### src/rtl/tdc_uart_arbiter.sv
// tdc_uart_arbiter: round-robin arbiter that hands one of four TDC channel words
// to a UART frame sender, with start timeout and inter-frame gap.
module tdc_uart_arbiter #(
  parameter int GAP_CYCLES    = 40,
  parameter int START_TIMEOUT = 1000
) (
  input  logic        clk_20m,
  input  logic        reset_n,
  input  logic [3:0]  req,
  input  logic [63:0] ch_data,
  output logic [3:0]  ack,
  output logic [15:0] frm_data,
  output logic        frm_valid,
  input  logic        frm_busy,
  output logic        err_timeout,
  output logic [1:0]  last_ch,
  output logic        arb_busy
);
  localparam int CNT_MAX = (GAP_CYCLES > START_TIMEOUT) ? GAP_CYCLES : START_TIMEOUT;
  localparam int CW = (CNT_MAX > 1) ? $clog2(CNT_MAX) : 1;
  typedef enum logic [1:0] {IDLE, WAIT_BUSY, WAIT_DONE, GAP} state_t;
  localparam state_t POST = (GAP_CYCLES == 0) ? IDLE : GAP;
  state_t        state_q, state_d;
  logic [CW-1:0] cnt_q, cnt_d;
  logic [3:0]    ack_q, ack_d;
  logic [15:0]   data_q, data_d;
  logic          valid_q, valid_d;
  logic          err_q, err_d;
  logic [1:0]    last_q, last_d;
  logic          armed_q, armed_d;
  logic [1:0]    win;
  logic          hit;
  // search starts one past the last grant; k=4 wraps back onto last_ch itself
  always_comb begin
    win = last_q;
    hit = 1'b0;
    for (int k = 1; k <= 4; k++) begin
      if (!hit && req[last_q + 2'(k)]) begin
        win = last_q + 2'(k);
        hit = 1'b1;
      end
    end
  end
  always_comb begin
    state_d = state_q;
    cnt_d   = cnt_q;
    ack_d   = '0;
    data_d  = data_q;
    valid_d = valid_q;
    err_d   = 1'b0;
    last_d  = last_q;
    armed_d = 1'b1;
    unique case (state_q)
      IDLE: if (armed_q && hit) begin
        state_d = WAIT_BUSY;
        cnt_d   = '0;
        ack_d   = 4'b0001 << win;
        data_d  = ch_data[{win, 4'b0000} +: 16];
        valid_d = 1'b1;
        last_d  = win;
      end
      WAIT_BUSY: if (frm_busy) begin
        valid_d = 1'b0;
        state_d = WAIT_DONE;
      end else if (cnt_q == CW'(START_TIMEOUT - 1)) begin
        valid_d = 1'b0;
        err_d   = 1'b1;
        state_d = POST;
        cnt_d   = '0;
      end else begin
        cnt_d = cnt_q + CW'(1);
      end
      WAIT_DONE: if (!frm_busy) begin
        state_d = POST;
        cnt_d   = '0;
      end
      GAP: if (cnt_q == CW'(GAP_CYCLES - 1)) begin
        state_d = IDLE;
        cnt_d   = '0;
      end else begin
        cnt_d = cnt_q + CW'(1);
      end
      default: state_d = IDLE;
    endcase
  end
  // armed_q holds off grants on the first edge after reset release
  always_ff @(posedge clk_20m or negedge reset_n) begin
    if (!reset_n) begin
      state_q <= IDLE;
      cnt_q   <= '0;
      ack_q   <= '0;
      data_q  <= '0;
      valid_q <= 1'b0;
      err_q   <= 1'b0;
      last_q  <= 2'd3;
      armed_q <= 1'b0;
    end else begin
      state_q <= state_d;
      cnt_q   <= cnt_d;
      ack_q   <= ack_d;
      data_q  <= data_d;
      valid_q <= valid_d;
      err_q   <= err_d;
      last_q  <= last_d;
      armed_q <= armed_d;
    end
  end
  assign ack         = ack_q;
  assign frm_data    = data_q;
  assign frm_valid   = valid_q;
  assign err_timeout = err_q;
  assign last_ch     = last_q;
  assign arb_busy    = (state_q != IDLE);
endmodule

### config.mk
export PLATFORM = asap7
export DESIGN_NAME = tdc_uart_arbiter
export DESIGN_NICKNAME = d
export VERILOG_FILES = /design/src/rtl/tdc_uart_arbiter.sv
export SDC_FILE = /design/constraint.sdc
export NUM_CORES = 1
export LEC_CHECK = 0
export BUFFER_PORTS_ARGS = -buffer_cell BUFx2_ASAP7_75t_R
export CAP_MARGIN = 20
export CORE_MARGIN = 1.2
export CORE_UTILIZATION = 55
export CORNER = BC
export CTS_CLUSTER_DIAMETER = 50
export CTS_CLUSTER_SIZE = 25
export DETAILED_ROUTE_END_ITERATION = 12
export PLACE_DENSITY = 0.88
export SLEW_MARGIN = 20
export SYNTH_ARGS = -nofsm -noshare
export SYNTH_HDL_FRONTEND = slang
export SYNTH_SLANG_ARGS = --single-unit
### constraint.sdc
# times in ps, capacitances in fF
create_clock -name clk_20m -period 255 [get_ports clk_20m]
set_clock_uncertainty 15 [all_clocks]
set_input_delay 25.5 -clock clk_20m [delete_from_list [all_inputs] [get_ports clk_20m]]
set_output_delay 25.5 -clock clk_20m [all_outputs]
set_load 2 [all_outputs]
# Word level (Yosys, flattened, before mapping)

Cells that the tools add are included.

Add/sub/neg operators: 4
Magnitude comparators: 4
Eq/ne operators: 10
Shift operators: 2
Multiplexer cells: 37
Reductions and logical operators: 14

Operators by type and width:

| operator                                                                      | number |
|---|---|
| 64-bit by 7-bit indexed part select with 16-bit output                        | 1 |
| 10-bit 2-to-1 mux                                                             | 5 |
| 10-bit one-hot mux with 4 select lines                                        | 1 |
| 2-bit 2-to-1 mux                                                              | 9 |
| 1-bit 2-to-1 mux                                                              | 14 |
| 2-bit by 3-bit less-than comparator with 1-bit output (second input constant) | 4 |
| 10-bit by 1-bit adder with 10-bit output (second input constant)              | 1 |
| 10-bit == test (second input constant)                                        | 1 |
| 10-bit by 6-bit == test with 1-bit output (second input constant)             | 1 |
| 1-bit binary-select mux with 2-bit select                                     | 4 |
| 4-bit 2-to-1 mux                                                              | 2 |
| 2-bit inequality test (second input constant)                                 | 4 |
| 2-bit one-hot mux with 4 select lines                                         | 1 |
| 3-bit AND reduction                                                           | 2 |
| 2-bit adder (second input constant)                                           | 2 |
| 2-bit == test (second input constant)                                         | 2 |
| 1-bit logical AND                                                             | 4 |
| 4-bit AND reduction                                                           | 1 |
| 2-bit nonzero test                                                            | 2 |
| 1-bit by 2-bit << shifter with 4-bit output (first input constant)            | 1 |
| 1-bit logical NOT                                                             | 3 |
| 3-bit inequality test (second input constant)                                 | 1 |
| 2-bit by 1-bit adder with 2-bit output (second input constant)                | 1 |
| 2-bit by 1-bit == test with 1-bit output (second input constant)              | 1 |
| 3 further kinds                                                               | 3 |

Bits in registers: 37
Input port bits: 71
Output and inout port bits: 25
Logic and storage cells: 79

# Depth between registers and ports, before layout

Gate-level depths: netlist of the first run.

Word-level depth: 16
Depth in mapped cells: 8
Depth with buffers taken out: 5

# Worst setup path after synthesis of the first run

No wires, ideal clock.

Path type: reg2reg
Start point: reg cnt_q[1]
End point: reg cnt_q[6]
Library setup time: 5.7 ps
Arrival: 206.4 ps
Required time: 234.3 ps
Path slack: 27.9 ps
Cell stages (with the launch flop): 7
Path buffers: 1
Clock period less this slack: 227.1 ps
Cells stage by stage: DFFASRHQNx1 OR3x2 OR4x1 AO222x2 BUFx6f AO21x1 AO32x1

Longest elaborated chain between the ends: 4
Elaborated cells on any way between the ends: 7
Classes of those cells: add/sub (1); eq/ne (2); mux (4)

RTL lines:

| what                                                                       | line       | text |
|---|---|---|
| start: declaration                                                         | 24         | `logic [CW-1:0] cnt_q, cnt_d;` |
| start signal: assignment                                                   | 99         | `cnt_q <= cnt_d;` |
| 10-bit by 1-bit adder with 10-bit output or 10-bit == test (tied branches) | 71, 81, 65 |  |
| 10-bit 2-to-1 mux                                                          | 65         | `end else if (cnt_q == CW'(START_TIMEOUT - 1)) begin` |
| 10-bit 2-to-1 mux                                                          | 62         | `WAIT_BUSY: if (frm_busy) begin` |
| 10-bit one-hot mux with 4 select lines *                                   | 53         | `unique case (state_q)` |

Every way passes the cells marked *; elsewhere a longest branch is shown, timed or not. The select of a mux whose other input is x is not followed.
A chain may end at the register's enable or synchronous reset.

# Final worst setup path of the first run

Start point: reg last_q[1] (netlist: last_ch[1])
End point: reg data_q[10] (netlist: frm_data[10])

Longest elaborated chain between the ends: 15
Elaborated cells on any way between the ends: 28
Classes of those cells: add/sub (3); shift (1); mux (16); reduce/logical (8)

RTL lines:

| what                                                                                            | line | text |
|---|---|---|
| start: declaration                                                                              | 29   | `logic [1:0] last_q, last_d;` |
| start signal: assignment                                                                        | 104  | `last_q <= last_d;` |
| parallel branches: the longest is 15 deep, another holds 2-bit by 1-bit adder with 2-bit output | -    |  |
| end signal: assignment                                                                          | 101  | `data_q <= data_d;` |
| end: declaration                                                                                | 26   | `logic [15:0] data_q, data_d;` |

Parallel ways; which one is timed is not known. The select of a mux whose other input is x is not followed.

==> impl_results.html, run 1 <==
<table>
<tr><th>Metric</th><th>Value</th></tr>
<tr><th colspan="2">Setup path</th></tr>
<tr><td>FF-to-FF Start</td><td>last_ch[1]$_DFFE_PN1P_</td></tr>
<tr><td>Largest fanout on the critical path</td><td>19</td></tr>
<tr><td>Kind of critical path</td><td>flip-flop to flip-flop</td></tr>
<tr><td>Reg-to-reg setup timing slack</td><td>about 17 ps</td></tr>
<tr><td>Capturing element type of the critical path</td><td>flip-flop</td></tr>
<tr><td>Kind of start point of the critical path</td><td>flip-flop</td></tr>
<tr><td>Endpoint of the lowest-slack register-to-register path</td><td>frm_data[10]$_DFFE_PN0P_</td></tr>
<tr><td>Critical Path RT</td><td>268 ps</td></tr>
<tr><td>Worst r2r path cells</td><td>6</td></tr>
<tr><td>Worst EP arrival</td><td>approximately 250 ps</td></tr>
<tr><th colspan="2">Final layout</th></tr>
<tr><td>Cell Count, Final, Fillers Out</td><td>around 600</td></tr>
<tr><td># nets final</td><td>600</td></tr>
<tr><td>Utilization after layout</td><td>between 70% and 80%</td></tr>
<tr><td>Proportion of layout cells with a drive suffix above 1</td><td>52.3%</td></tr>
<tr><td>Fillcell total</td><td>approximately 430</td></tr>
<tr><td>Number of antenna repair diodes</td><td>0</td></tr>
<tr><td>Finished layout cell area</td><td>roughly 62 um2</td></tr>
<tr><td>Syn-to-layout area delta</td><td>25.9%</td></tr>
<tr><th colspan="2">Routing</th></tr>
<tr><td>Total Wirelength</td><td>around 1100 um</td></tr>
<tr><td>Via count</td><td>approximately 4300</td></tr>
<tr><td>Post-route antenna net violation count</td><td>0</td></tr>
<tr><td>1st-iter DRT viols</td><td>148</td></tr>
<tr><td>Detailed-route DRC error count</td><td>0</td></tr>
<tr><td>Average via count per standard cell</td><td>7.15</td></tr>
<tr><td>Detailed Routing Iterations Pass 1</td><td>6</td></tr>
<tr><td>Routed length per instance</td><td>~1.9 um</td></tr>
<tr><th colspan="2">Synthesis</th></tr>
<tr><td>Mapped Avg Cell Area</td><td>0.131 um2</td></tr>
<tr><td>Most area-hungry cell type in the Yosys netlist</td><td>DFFASRHQNx1_ASAP7_75t_R</td></tr>
<tr><td>Cell area after synthesis</td><td>49.2 um2</td></tr>
<tr><td>Number of warnings reported in the yosys synthesis log</td><td>1</td></tr>
<tr><td>Portion of synthesized cell area occupied by the leading cell type</td><td>28.5%</td></tr>
<tr><td>Post-synthesis sequential area ratio</td><td>approximately 29%</td></tr>
<tr><td>Count of different cell masters after synthesis</td><td>40</td></tr>
<tr><td>Cell count after synthesis</td><td>approximately 370</td></tr>
<tr><td>Synthesis-stage register bit count</td><td>37</td></tr>
<tr><td>Synth area leaders</td><td>DFFASRHQNx1_ASAP7_75t_R 29%, AND2x2_ASAP7_75t_R 9.4%, AO31x2_ASAP7_75t_R 8.5%, AOI221x1_ASAP7_75t_R 7.1%, AND4x1_ASAP7_75t_R 6.9%</td></tr>
<tr><th colspan="2">Floorplan</th></tr>
<tr><td>Count of pins on the block boundary</td><td>between 90 and 100</td></tr>
<tr><td>Total core area</td><td>86.3 um2</td></tr>
<tr><td>Die outline area</td><td>between 100 and 150 um2</td></tr>
<tr><td>Std-Cell Rows</td><td>34</td></tr>
<tr><td>Die outline width</td><td>about 12 um</td></tr>
<tr><td>Die Height</td><td>around 12 um</td></tr>
<tr><td>Effective utilization at floorplan</td><td>between 50% and 60%</td></tr>
<tr><th colspan="2">Clocking</th></tr>
<tr><td>Clock root cell</td><td>BUFx2_ASAP7_75t_R</td></tr>
<tr><td>Cts bufs inserted</td><td>5</td></tr>
<tr><td>Post-CTS Repair Setup Buffers</td><td>0</td></tr>
<tr><td>Number of buffers on the longest clock path</td><td>2</td></tr>
<tr><td>Clock tree from TritonCTS</td><td>built</td></tr>
<tr><td>CTS H-tree lvls</td><td>2</td></tr>
<tr><td>Clock transition at path regs</td><td>between 20 and 30 ps</td></tr>
<tr><td>Number of clock sinks</td><td>37</td></tr>
<tr><td>Clock latency reported for the late side of the worst-skew pair</td><td>~40 ps</td></tr>
<tr><th colspan="2">Timing</th></tr>
<tr><td>Fin crit share</td><td>around 93%</td></tr>
<tr><td>Fmax achieved</td><td>between 4000 and 5000 MHz</td></tr>
<tr><td>Final total negative setup slack</td><td>0 ps</td></tr>
<tr><td>Final Hold Slack</td><td>about 0.24 ps</td></tr>
<tr><td>Number of setup violations in the final report</td><td>0</td></tr>
<tr><td>RSZ-0062 raised after global routing</td><td>false</td></tr>
<tr><td>Final Slew Violations</td><td>0</td></tr>
<tr><td>Final hold violation count</td><td>0</td></tr>
<tr><td>Post-route worst setup slack</td><td>16.6 ps</td></tr>
<tr><td>Least-Margin Pin Slew</td><td>126 ps</td></tr>
<tr><td>Worst slew margin relative to its limit</td><td>around three fifths</td></tr>
<tr><td>Post-layout min period</td><td>between 200 and 250 ps</td></tr>
<tr><th colspan="2">Place</th></tr>
<tr><td>Post-placement cell area</td><td>58.7 um2</td></tr>
<tr><td>Place WS</td><td>~10 ps</td></tr>
<tr><td>IO Port Bufs</td><td>95</td></tr>
<tr><td>Placer Congestion</td><td>between 0.5 and 0.6</td></tr>
<tr><td>Cell count after placement</td><td>558</td></tr>
<tr><td>Total half-perimeter wirelength after legalization and detailed placement</td><td>~850 um</td></tr>
<tr><th colspan="2">Pwr</th></tr>
<tr><td>Max rail drop VDD</td><td>between 7 and 8 mV</td></tr>
<tr><td>Overall power of the completed layout</td><td>between 1 and 1.5 mW</td></tr>
<tr><td>P_leak</td><td>roughly 33 nW</td></tr>
<tr><td>Power per standard cell area</td><td>between 20000 and 25000 nW/um2</td></tr>
<tr><th colspan="2">Global routing</th></tr>
<tr><td>GRT overflow</td><td>0</td></tr>
<tr><td>M3 usage</td><td>18.9%</td></tr>
<tr><td>Global-route usage over all layers</td><td>~9.7%</td></tr>
<tr><td>Largest net degree at the start of global routing</td><td>38</td></tr>
<tr><td>Busiest metal layer after global routing</td><td>M2</td></tr>
<tr><td>M2 Resource Use GR</td><td>22.4%</td></tr>
<tr><td>Vias in the first global route</td><td>3990</td></tr>
<tr><td>Wire length of the first global-routing pass</td><td>between 1500 and 2000 um</td></tr>
<tr><td>M4 routing resource usage after global routing</td><td>3.10%</td></tr>
<tr><th colspan="2">Worst hold path</th></tr>
<tr><td>Worst hold path cell count</td><td>3</td></tr>
<tr><td>Hold Crit Start</td><td>ch_data[47]</td></tr>
<tr><td>Hold/Removal Path Class</td><td>primary input to flip-flop</td></tr>
<tr><td>End point of the worst hold path</td><td>frm_data[15]$_DFFE_PN0P_</td></tr>
<tr><th colspan="2">Run status</th></tr>
<tr><td>Run status</td><td>complete, no violations</td></tr>
<tr><th colspan="2">Flow run</th></tr>
<tr><td>Maximum capacitance violations</td><td>0</td></tr>
</table>
[sequential cells by signal, summed over array words and instances (netlist names)]
name / flops
cnt_q: 10
frm_data: 16
frm_valid: 1
err_timeout: 1
armed_q: 1
last_ch: 2
state_q: 2
ack: 4
[cell families after synthesis]
logic type             count (synthesis)  share of synthesized area (%)
AND/OR/NAND/NOR                      142                           28.0
AO/OA/AOI/OAI                        101                           32.4
buffers and inverters                 93                           11.0
flip-flops                            37                           28.5
other                                  1                         0.0890
[worst max-delay path: stages (launching register included)]
cell and delay [ps]:
DFFASRHQNx1_ASAP7_75t_R 54, BUFx3_ASAP7_75t_R 34, AND3x4_ASAP7_75t_R 36, AO221x1_ASAP7_75t_R 20
BUFx3_ASAP7_75t_R 25, AND4x1_ASAP7_75t_R 26, OR4x1_ASAP7_75t_R 12
[synthesized netlist by cell type (all sizes together)]
library cell	number
OR5	1
NOR3	1
DFFASRHQN	37
OR4	23
AOI221	17
AOI21	3
OAI22	3
NAND3	2
AO22	2
AO21	12
OA21	21
INV	58
AO221	1
AND3	6
OR3	4
AND4	33
BUF	35
OA211	1
AND2	53
NAND2	6
AO222	17
OR2	3
AO32	2
NOR2	8
AO31	18
AND5	2
OA22	1
TIEHI	1
OAI21	3
[layer usage]
metal | routed length (um) | vias to the layer above
M4 | 143 | 59
M5 | 56 | 0
M7 | 0 | -
M1 | - | 1649
M6 | 0 | 0
M2 | 395 | 2238
M3 | 535 | 327
[final cells by class]
cell class	count	area (um2)	share of cell area [%]
clock buffers	6	0.539	0.872
repair buffers	146	11.2	18.0
flip-flops and latches	37	14.0	22.7
tie cells	38	1.66	2.69
well taps	68	1.98	3.20
inverters	58	2.57	4.15
multi-input cells	243	29.8	48.1
clock inverters	2	0.160	0.259
[placed cells by master (no fill, tap or decap), drive strengths merged]
cell type	n
BUF	152
INV	60
AND2	53
TIEHI	38
DFFASRHQN	37
AND4	33
OR4	23
OA21	21
AO31	18
AOI221	17
AO222	17
AO21	12
NOR2	8
NAND2	6
AND3	6
OR3	4
OR2	3
OAI21	3
AOI21	3
OAI22	3
AND5	2
AO32	2
AO22	2
NAND3	2
NOR3	1
AO221	1
OR5	1
OA211	1
OA22	1
[worst max-delay path by stage]
stage | start | slack [ps] | end | depth (start not counted)
global route | last_ch[1]$_DFFE_PN1P_ | 11 | frm_data[10]$_DFFE_PN0P_ | 6
global placement | last_ch[1]$_DFFE_PN1P_ | 13 | frm_data[10]$_DFFE_PN0P_ | 6
finish | last_ch[1]$_DFFE_PN1P_ | 17 | frm_data[10]$_DFFE_PN0P_ | 6
detailed placement | last_ch[1]$_DFFE_PN1P_ | 10 | frm_data[10]$_DFFE_PN0P_ | 6
floorplan | cnt_q[1]$_DFFE_PN0P_ | 28 | cnt_q[6]$_DFFE_PN0P_ | 6
CTS | last_ch[1]$_DFFE_PN1P_ | 5 | frm_data[10]$_DFFE_PN0P_ | 6
[what timing repair did]
item	4_1_cts	5_1_grt
setup endpoints to repair	0	9
hold endpoints to repair	52	6
hold buffers	26	6
gates resized for setup	0	1
[where the power goes]
| group | switching, mW | internal, mW | total [mW] |
|---|---|---|---|
| sequential | 0.0394 | 0.275 | 0.315 |
| clock | 0.0811 | 0.0490 | 0.130 |
| combinational | 0.463 | 0.381 | 0.845 |
No activity file was read; power rests on OpenSTA's default activity.
==> run 2: changes to the inputs <==
--- a/config.mk
+++ b/config.mk
@@ -13,6 +13,7 @@
 export CTS_CLUSTER_DIAMETER = 50
 export CTS_CLUSTER_SIZE = 25
 export DETAILED_ROUTE_END_ITERATION = 12
+export MAX_ROUTING_LAYER = M5
 export PLACE_DENSITY = 0.88
 export SLEW_MARGIN = 20
 export SYNTH_ARGS = -nofsm -noshare
==> run 2 against run 1 <==
Against the previous run: the run now ends with negative hold slack unresolved; critical path depth unchanged; core utilization increased by 0.41 points; combinational power increased by 0.7%; critical path type unchanged; critical endpoint is now frm_data[14]$_DFFE_PN0P_; largest power group unchanged.
==> impl_results.html, run 2 (same netlist as run 1, synthesis figures left out) <==
<table>
<tr><th>Metric</th><th>Value</th></tr>
<tr><th colspan="2">Run status</th></tr>
<tr><td>Run status</td><td>finished with violations</td></tr>
<tr><td>Failing checks</td><td>negative hold slack</td></tr>
<tr><th colspan="2">Setup path</th></tr>
<tr><td>Critical Path RT</td><td>276 ps (+8 ps)</td></tr>
<tr><td>FF-to-FF Start</td><td>last_ch[1]$_DFFE_PN1P_</td></tr>
<tr><td>Capturing element type of the critical path</td><td>flip-flop</td></tr>
<tr><td>Worst r2r path cells</td><td>6 (unchanged)</td></tr>
<tr><td>End of the critical path</td><td>frm_data[14]$_DFFE_PN0P_</td></tr>
<tr><td>Largest fanout on the critical path</td><td>26 (+7)</td></tr>
<tr><td>Reg-to-reg setup timing slack</td><td>17 ps (about the same)</td></tr>
<tr><td>Worst setup path startpoint</td><td>last_ch[1]$_DFFE_PN1P_</td></tr>
<tr><td>Endpoint of the lowest-slack register-to-register path</td><td>frm_data[14]$_DFFE_PN0P_</td></tr>
<tr><td>Kind of start point of the critical path</td><td>flip-flop</td></tr>
<tr><td>Worst EP arrival</td><td>259 ps (+8 ps)</td></tr>
<tr><td>Kind of critical path</td><td>flip-flop to flip-flop</td></tr>
<tr><th colspan="2">Floorplan</th></tr>
<tr><td>Count of pins on the block boundary</td><td>96 (unchanged)</td></tr>
<tr><td>Total core area</td><td>86.3 um2 (unchanged)</td></tr>
<tr><td>Std-Cell Rows</td><td>34 (unchanged)</td></tr>
<tr><td>Effective utilization at floorplan</td><td>57.0% (unchanged)</td></tr>
<tr><td>Die outline area</td><td>141 um2 (unchanged)</td></tr>
<tr><td>Die outline width</td><td>11.9 um (unchanged)</td></tr>
<tr><td>Die Height</td><td>11.9 um (unchanged)</td></tr>
<tr><th colspan="2">Global routing</th></tr>
<tr><td>Global-route usage over all layers</td><td>13.0% (+3.3 points)</td></tr>
<tr><td>GRT overflow</td><td>0 (unchanged)</td></tr>
<tr><td>Wire length of the first global-routing pass</td><td>1840 um (+2.1%)</td></tr>
<tr><td>Largest net degree at the start of global routing</td><td>38 (unchanged)</td></tr>
<tr><td>Vias in the first global route</td><td>4006 (+0.40%)</td></tr>
<tr><th colspan="2">Timing</th></tr>
<tr><td>Fin crit share</td><td>93.5% (about the same)</td></tr>
<tr><td>RSZ-0062 raised after global routing</td><td>false</td></tr>
<tr><td>Final total negative setup slack</td><td>0 ps (unchanged)</td></tr>
<tr><td>Number of setup violations in the final report</td><td>0 (unchanged)</td></tr>
<tr><td>Final hold violation count</td><td>3 (+3)</td></tr>
<tr><td>Post-layout min period</td><td>238 ps (+0.0316 ps)</td></tr>
<tr><td>Worst slew margin relative to its limit</td><td>57.0% (-3.7 points)</td></tr>
<tr><td>Final Hold Slack</td><td>-3.45 ps (-3.69 ps)</td></tr>
<tr><td>Least-Margin Pin Slew</td><td>138 ps (+12.0 ps)</td></tr>
<tr><td>Fmax achieved</td><td>4190 MHz (about the same)</td></tr>
<tr><td>Final Slew Violations</td><td>0 (unchanged)</td></tr>
<tr><th colspan="2">Flow run</th></tr>
<tr><td>Maximum capacitance violations</td><td>0 (unchanged)</td></tr>
<tr><th colspan="2">Clocking</th></tr>
<tr><td>Cts bufs inserted</td><td>5 (unchanged)</td></tr>
<tr><td>CTS H-tree lvls</td><td>2 (unchanged)</td></tr>
<tr><td>Clock root cell</td><td>BUFx2_ASAP7_75t_R</td></tr>
<tr><td>Number of clock sinks</td><td>37 (unchanged)</td></tr>
<tr><td>Clock transition at path regs</td><td>27 ps (about the same)</td></tr>
<tr><td>Clock tree from TritonCTS</td><td>built</td></tr>
<tr><td>Post-CTS Repair Setup Buffers</td><td>0 (unchanged)</td></tr>
<tr><td>Clock latency reported for the late side of the worst-skew pair</td><td>40 ps (about the same)</td></tr>
<tr><td>Number of buffers on the longest clock path</td><td>2 (unchanged)</td></tr>
<tr><th colspan="2">Final layout</th></tr>
<tr><td>Max FFs per register</td><td>16 (unchanged)</td></tr>
<tr><td>Fillcell total</td><td>412 (-3.3%)</td></tr>
<tr><td>Register Area</td><td>14.0 um2 (unchanged)</td></tr>
<tr><td>Area taken by multi-input logic gates</td><td>29.8 um2 (unchanged)</td></tr>
<tr><td>Utilization after layout</td><td>72.1% (+0.41 points)</td></tr>
<tr><td>Commonest non-fill, non-tap cell in the layout</td><td>BUFx2_ASAP7_75t_R</td></tr>
<tr><td>Number of antenna repair diodes</td><td>0 (unchanged)</td></tr>
<tr><td>Syn-to-layout area delta</td><td>26.6%</td></tr>
<tr><td>Most frequent cells in the layout</td><td>133 x BUFx2_ASAP7_75t_R, 56 x INVx1_ASAP7_75t_R, 53 x AND2x2_ASAP7_75t_R, 38 x TIEHIx1_ASAP7_75t_R, 37 x DFFASRHQNx1_ASAP7_75t_R</td></tr>
<tr><td>Proportion of layout cells with a drive suffix above 1</td><td>52.4% (+0.090 points)</td></tr>
<tr><td># nets final</td><td>601 (+0.17%)</td></tr>
<tr><th colspan="2">Place</th></tr>
<tr><td>IO Port Bufs</td><td>95 (unchanged)</td></tr>
<tr><td>Total half-perimeter wirelength after legalization and detailed placement</td><td>860 um (+1.0%)</td></tr>
<tr><td>Placer Congestion</td><td>0.603 (+7.6%)</td></tr>
<tr><th colspan="2">Routing</th></tr>
<tr><td>1st-iter DRT viols</td><td>133 (-10%)</td></tr>
<tr><td>Average via count per standard cell</td><td>7.25 (+1.4%)</td></tr>
<tr><td>Detailed-routed wire length on M3</td><td>539 um (+0.75%)</td></tr>
<tr><td>Total Wirelength</td><td>1170 um (+3.2%)</td></tr>
<tr><td>Detailed-route DRC error count</td><td>0 (unchanged)</td></tr>
<tr><td>Total routed wire length on the M2 layer</td><td>422 um (+6.8%)</td></tr>
<tr><td>Routed length per instance</td><td>1.95 um (+3.0%)</td></tr>
<tr><td>Via count</td><td>4341 (+1.6%)</td></tr>
<tr><td>Detailed Routing Iterations Pass 1</td><td>4 (-2)</td></tr>
<tr><td>Length of routed M4 wiring</td><td>132 um (-7.7%)</td></tr>
<tr><td>Post-route antenna net violation count</td><td>0 (unchanged)</td></tr>
<tr><th colspan="2">Worst hold path</th></tr>
<tr><td>Hold/Removal Path Class</td><td>primary input to asynchronous set/reset pin</td></tr>
<tr><th colspan="2">Pwr</th></tr>
<tr><td>Max rail drop VDD</td><td>9.01 mV (+20%)</td></tr>
<tr><td>Power per standard cell area</td><td>21400 nW/um2 (+2.5%)</td></tr>
<tr><td>P_leak</td><td>32.9 nW (+1.1%)</td></tr>
</table>
## run 2: power by group
group / internal, mW / switching [mW]
clock network: 0.0822 / 0.0804
logic: 0.382 / 0.468
registers: 0.275 / 0.0411
total: 0.740 / 0.590
## run 2: metrics by stage
stage | cell area, um2 | setup slack (ps) | hold slack [ps] | power [mW] | std cells
after floorplan | 50.8 | 27.9 | -15.3 | 1.01 | 411
after global placement | 58.8 | 12.5 | 27.5 | 1.14 | 558
after detailed placement | 58.8 | 9.37 | 28.4 | 1.15 | 558
after CTS | 61.7 | 5.99 | 0.0390 | 1.32 | 593
after global routing | 62.2 | 8.24 | -1.13 | 1.37 | 599
final | 62.2 | 16.6 | -3.45 | 1.33 | 599
## run 2: what timing repair did
action / in CTS / in global routing
resized for setup: 0 / 1
hold endpoints to repair: 52 / 6
hold buffers: 27 / 6
endpoints found under the setup margin: 0 / 12
## run 2: per-layer routing
metal	up-vias	GRT usage [%]	part of all wire, %
M1	1651	-	-
M2	2283	23.2	36
M3	346	19.9	46
M4	61	2.46	11
M5	0	3.32	6.3
M6	0	-	0
M7	-	-	0
## run 2: area by class of cell
class	instances	share of cell area, %
multi-input combinational	243	47.9
sequential	37	22.5
timing repair buffer	147	18.1
inverter	58	4.12
tap	68	3.19
tie	38	2.67
clock buffer	7	1.34
clock inverter	1	0.141
## run 2: worst min path at each step
stage / start / endpoint / cells past startpoint
final: reset_n / frm_data[11]$_DFFE_PN0P_ / 2
after global routing: reset_n / frm_data[12]$_DFFE_PN0P_ / 2
after CTS: ch_data[36] / frm_data[4]$_DFFE_PN0P_ / 3
after detailed placement: cnt_q[9]$_DFFE_PN0P_ / cnt_q[9]$_DFFE_PN0P_ / 1
after global placement: cnt_q[9]$_DFFE_PN0P_ / cnt_q[9]$_DFFE_PN0P_ / 1
after floorplan: reset_n / last_ch[0]$_DFFE_PN1P_ / 0
## run 2: critical path, stage by stage (launching register included)
cell and delay [ps]:
DFFASRHQNx1_ASAP7_75t_R 55, AND2x2_ASAP7_75t_R 21, AO21x2_ASAP7_75t_R 43, AO221x1_ASAP7_75t_R 31, BUFx3_ASAP7_75t_R 24, AND4x1_ASAP7_75t_R 17, OR4x1_ASAP7_75t_R 25
==> run 3: changes to the inputs <==
--- a/config.mk
+++ b/config.mk
@@ -13,8 +13,9 @@
 export CTS_CLUSTER_DIAMETER = 50
 export CTS_CLUSTER_SIZE = 25
 export DETAILED_ROUTE_END_ITERATION = 12
+export GPL_ROUTABILITY_DRIVEN = 0
 export MAX_ROUTING_LAYER = M5
-export PLACE_DENSITY = 0.88
+export PLACE_DENSITY = 0.83
 export SLEW_MARGIN = 20
 export SYNTH_ARGS = -nofsm -noshare
 export SYNTH_HDL_FRONTEND = slang
==> run 3 against run 2 <==
Against the previous run: the flow still finishes with violations (negative hold slack); total power shrank 1.3%; sequential share of layout area grew 0.18 points; core utilization shrank 0.57 points; critical path depth grew 1; non-clock buffer count shrank 2; maximum frequency shrank 4.8%; sequential power is essentially flat; critical endpoint is now frm_data[10]$_DFFE_PN0P_; largest power group unchanged.
==> impl_results.html, run 3 (same netlist as run 1, synthesis figures left out) <==
<table>
<tr><th>Metric</th><th>Value</th></tr>
<tr><th colspan="2">Run status</th></tr>
<tr><td>Run status</td><td>finished with violations</td></tr>
<tr><td>Failing checks</td><td>negative hold slack</td></tr>
<tr><th colspan="2">Worst hold path</th></tr>
<tr><td>Hold Crit Start</td><td>ch_data[39]</td></tr>
<tr><td>Hold/Removal Path Class</td><td>primary input to flip-flop</td></tr>
<tr><th colspan="2">Timing</th></tr>
<tr><td>Post-layout min period</td><td>250 ps (+12.0 ps)</td></tr>
<tr><td>Number of setup violations in the final report</td><td>0 (unchanged)</td></tr>
<tr><td>Least-Margin Pin Slew</td><td>67.3 ps (-70.3 ps)</td></tr>
<tr><td>Fmax achieved</td><td>3990 MHz (-4.8%)</td></tr>
<tr><td>Final Hold Slack</td><td>-0.746 ps (+2.70 ps)</td></tr>
<tr><td>Fin crit share</td><td>98.2% (+4.7 points)</td></tr>
<tr><td>Final hold violation count</td><td>1 (-2)</td></tr>
<tr><td>Final Slew Violations</td><td>0 (unchanged)</td></tr>
<tr><td>Worst slew margin relative to its limit</td><td>79.0% (+22 points)</td></tr>
<tr><td>Final total negative setup slack</td><td>0 ps (unchanged)</td></tr>
<tr><td>RSZ-0062 raised after global routing</td><td>false</td></tr>
<tr><th colspan="2">Setup path</th></tr>
<tr><td>Cell Chain, Critical Path</td><td>AND2x2, AO21x2, BUFx10, AO222x2, OA21x2, OR4x1, BUFx2</td></tr>
<tr><td>Capturing element type of the critical path</td><td>flip-flop</td></tr>
<tr><td>Endpoint of the lowest-slack register-to-register path</td><td>frm_data[10]$_DFFE_PN0P_</td></tr>
<tr><td>End of the critical path</td><td>frm_data[10]$_DFFE_PN0P_</td></tr>
<tr><td>CP top delay family</td><td>compound AO/OA/AOI/OAI gates</td></tr>
<tr><td>Worst setup path startpoint</td><td>last_ch[1]$_DFFE_PN1P_</td></tr>
<tr><td>Largest fanout on the critical path</td><td>27 (+3.8%)</td></tr>
<tr><td>Kind of critical path</td><td>flip-flop to flip-flop</td></tr>
<tr><td>Critical Path RT</td><td>280 ps (+4 ps)</td></tr>
<tr><td>Kind of start point of the critical path</td><td>flip-flop</td></tr>
<tr><td>Worst r2r path cells</td><td>7 (+1)</td></tr>
<tr><td>Sum of buffers and inverters on the critical path</td><td>2 (+1)</td></tr>
<tr><td>Master of the slowest instance on the critical path</td><td>DFFASRHQNx1_ASAP7_75t_R</td></tr>
<tr><td>Reg-to-reg setup timing slack</td><td>5 ps (-12 ps)</td></tr>
<tr><td>Worst EP arrival</td><td>275 ps (+16 ps)</td></tr>
<tr><td>FF-to-FF Start</td><td>last_ch[1]$_DFFE_PN1P_</td></tr>
<tr><td>Peak per-stage delay on the critical path</td><td>58 ps (+4 ps)</td></tr>
<tr><td>Cell count along the critical path</td><td>7 (+1)</td></tr>
<tr><th colspan="2">Floorplan</th></tr>
<tr><td>Std-Cell Rows</td><td>34 (unchanged)</td></tr>
<tr><td>Total core area</td><td>86.3 um2 (unchanged)</td></tr>
<tr><td>Count of pins on the block boundary</td><td>96 (unchanged)</td></tr>
<tr><td>Die Height</td><td>11.9 um (unchanged)</td></tr>
<tr><td>Effective utilization at floorplan</td><td>57.0% (unchanged)</td></tr>
<tr><td>Die outline area</td><td>141 um2 (unchanged)</td></tr>
<tr><td>Die outline width</td><td>11.9 um (unchanged)</td></tr>
<tr><th colspan="2">Pwr</th></tr>
<tr><td>Clock Power Share</td><td>9.2% (-3.0 points)</td></tr>
<tr><td>Max rail drop VDD</td><td>8.42 mV (-6.6%)</td></tr>
<tr><td>Switching power summed over all nets</td><td>0.600 mW (+1.7%)</td></tr>
<tr><td>P_leak</td><td>32.5 nW (-1.4%)</td></tr>
<tr><td>Sequential fraction of design power</td><td>24.0% (+0.2 points)</td></tr>
<tr><td>Net switching share of the total power</td><td>45.7% (+1.4 points)</td></tr>
<tr><td>Internal power contribution</td><td>0.712 mW (-3.7%)</td></tr>
<tr><td>Power per standard cell area</td><td>21300 nW/um2 (-0.53%)</td></tr>
<tr><td>Share of total power in combinational logic</td><td>66.8% (+2.8 points)</td></tr>
<tr><td>Overall power of the completed layout</td><td>1.31 mW (-1.3%)</td></tr>
<tr><th colspan="2">Final layout</th></tr>
<tr><td>Number of antenna repair diodes</td><td>0 (unchanged)</td></tr>
<tr><td># nets final</td><td>599 (-0.33%)</td></tr>
<tr><td>Max FFs per register</td><td>16 (unchanged)</td></tr>
<tr><td>Commonest non-fill, non-tap cell in the layout</td><td>BUFx2_ASAP7_75t_R</td></tr>
<tr><td>Proportion of layout cells with a drive suffix above 1</td><td>52.2% (-0.18 points)</td></tr>
<tr><td>Utilization after layout</td><td>71.6% (-0.57 points)</td></tr>
<tr><td>Syn-to-layout area delta</td><td>25.6%</td></tr>
<tr><td>Most frequent cells in the layout</td><td>131 x BUFx2_ASAP7_75t_R, 56 x INVx1_ASAP7_75t_R, 53 x AND2x2_ASAP7_75t_R, 38 x TIEHIx1_ASAP7_75t_R, 37 x DFFASRHQNx1_ASAP7_75t_R</td></tr>
<tr><th colspan="2">Routing</th></tr>
<tr><td>Detailed-route DRC error count</td><td>0 (unchanged)</td></tr>
<tr><td>Total Wirelength</td><td>1190 um (+2.2%)</td></tr>
<tr><td>Detailed Routing Iterations Pass 1</td><td>4 (unchanged)</td></tr>
<tr><td>1st-iter DRT viols</td><td>272 (+100%)</td></tr>
<tr><td>Routed length per instance</td><td>2.00 um (+2.6%)</td></tr>
<tr><td>Post-route antenna net violation count</td><td>0 (unchanged)</td></tr>
<tr><td>Via count</td><td>4304 (-0.85%)</td></tr>
<tr><td>Average via count per standard cell</td><td>7.21 (-0.52%)</td></tr>
<tr><th colspan="2">Place</th></tr>
<tr><td>Total half-perimeter wirelength after legalization and detailed placement</td><td>864 um (+0.47%)</td></tr>
<tr><td>IO Port Bufs</td><td>95 (unchanged)</td></tr>
<tr><th colspan="2">Global routing</th></tr>
<tr><td>Largest net degree at the start of global routing</td><td>38 (unchanged)</td></tr>
<tr><td>GRT overflow</td><td>0 (unchanged)</td></tr>
<tr><td>Wire length of the first global-routing pass</td><td>1890 um (+2.9%)</td></tr>
<tr><td>Vias in the first global route</td><td>4069 (+1.6%)</td></tr>
<tr><td>Global-route usage over all layers</td><td>13.4% (+0.31 points)</td></tr>
<tr><th colspan="2">Clocking</th></tr>
<tr><td>Post-CTS Repair Setup Buffers</td><td>0 (unchanged)</td></tr>
<tr><td>Clock latency reported for the late side of the worst-skew pair</td><td>43 ps (+4 ps)</td></tr>
<tr><td>Cts bufs inserted</td><td>5 (unchanged)</td></tr>
<tr><td>Clock root cell</td><td>BUFx2_ASAP7_75t_R</td></tr>
<tr><td>CTS H-tree lvls</td><td>2 (unchanged)</td></tr>
<tr><td>Clock transition at path regs</td><td>30 ps (+3 ps)</td></tr>
<tr><td>Clock tree from TritonCTS</td><td>built</td></tr>
<tr><td>Number of clock sinks</td><td>37 (unchanged)</td></tr>
<tr><td>Number of buffers on the longest clock path</td><td>2 (unchanged)</td></tr>
<tr><th colspan="2">Flow run</th></tr>
<tr><td>Maximum capacitance violations</td><td>0 (unchanged)</td></tr>
</table>
==> run 3: cell count changes in the layout (fill, tap and decap cells not counted), sizes merged <==
cell,before,now
BUF,154,150
INV,59,61
==> run 3: power groups by stage <==
stage          clock (mW)  combinational, mW  sequential, mW
5_1_grt             0.125              0.911           0.319
3_5_place_dp            0              0.829           0.321
3_3_place_gp            0              0.819           0.320
6_report            0.121              0.876           0.315
4_1_cts             0.119              0.865           0.315
2_1_floorplan           0              0.694           0.312
==> run 3: metrics by stage <==
stage | cell area [um2] | hold WS (ps) | instances | setup WS, ps
2_1_floorplan | 50.8 | -15.3 | 411 | 27.9
3_3_place_gp | 58.8 | 20.4 | 558 | 26.4
3_5_place_dp | 58.8 | 19.7 | 558 | 23.3
4_1_cts | 61.6 | 0.180 | 596 | 8.11
5_1_grt | 61.7 | 0.291 | 597 | 0.216
6_report | 61.7 | -0.746 | 597 | 4.61
==> run 3: worst min-delay path by stage <==
stage | endpoint | cells past startpoint
CTS | frm_data[7]$_DFFE_PN0P_ | 3
floorplan | last_ch[0]$_DFFE_PN1P_ | 0
detailed placement | frm_data[14]$_DFFE_PN0P_ | 1
finish | frm_data[7]$_DFFE_PN0P_ | 3
global placement | frm_data[10]$_DFFE_PN0P_ | 1
global route | frm_data[7]$_DFFE_PN0P_ | 3
==> run 3: routing by layer <==
layer / GRT usage, % / routed length, um / vias up
M7: - / 0 / -
M5: 2.54 / 52 / 0
M6: - / 0 / 0
M2: 24.0 / 420 / 2236
M3: 21.1 / 586 / 365
M4: 2.11 / 134 / 56
M1: - / - / 1647
==> run 3: worst register-to-register path, delay by kind of cell (launching register included) <==
kind,cells,stage delay (ps)
AO/OA/AOI/OAI,3,84
flip-flops,1,58
buffers and inverters,2,42
AND/OR/NAND/NOR,2,50
==> run 3: final cells by class <==
type                       count  area [um2]
multi-input combinational    243        29.7
fill                         466        24.5
sequential                    37        14.0
timing repair buffer         145        11.2
inverter                      58        2.57
tap                           68        1.98
tie                           38        1.66
clock buffer                   5       0.365
clock inverter                 3       0.248
==> run 3: timing repair <==
| action | CTS | global route |
|---|---|---|
| hold buffers | 30 | 1 |
| endpoints found under the hold margin | 38 | 1 |
| resized for setup | 0 | 1 |
| endpoints found under the setup margin | 0 | 1 |
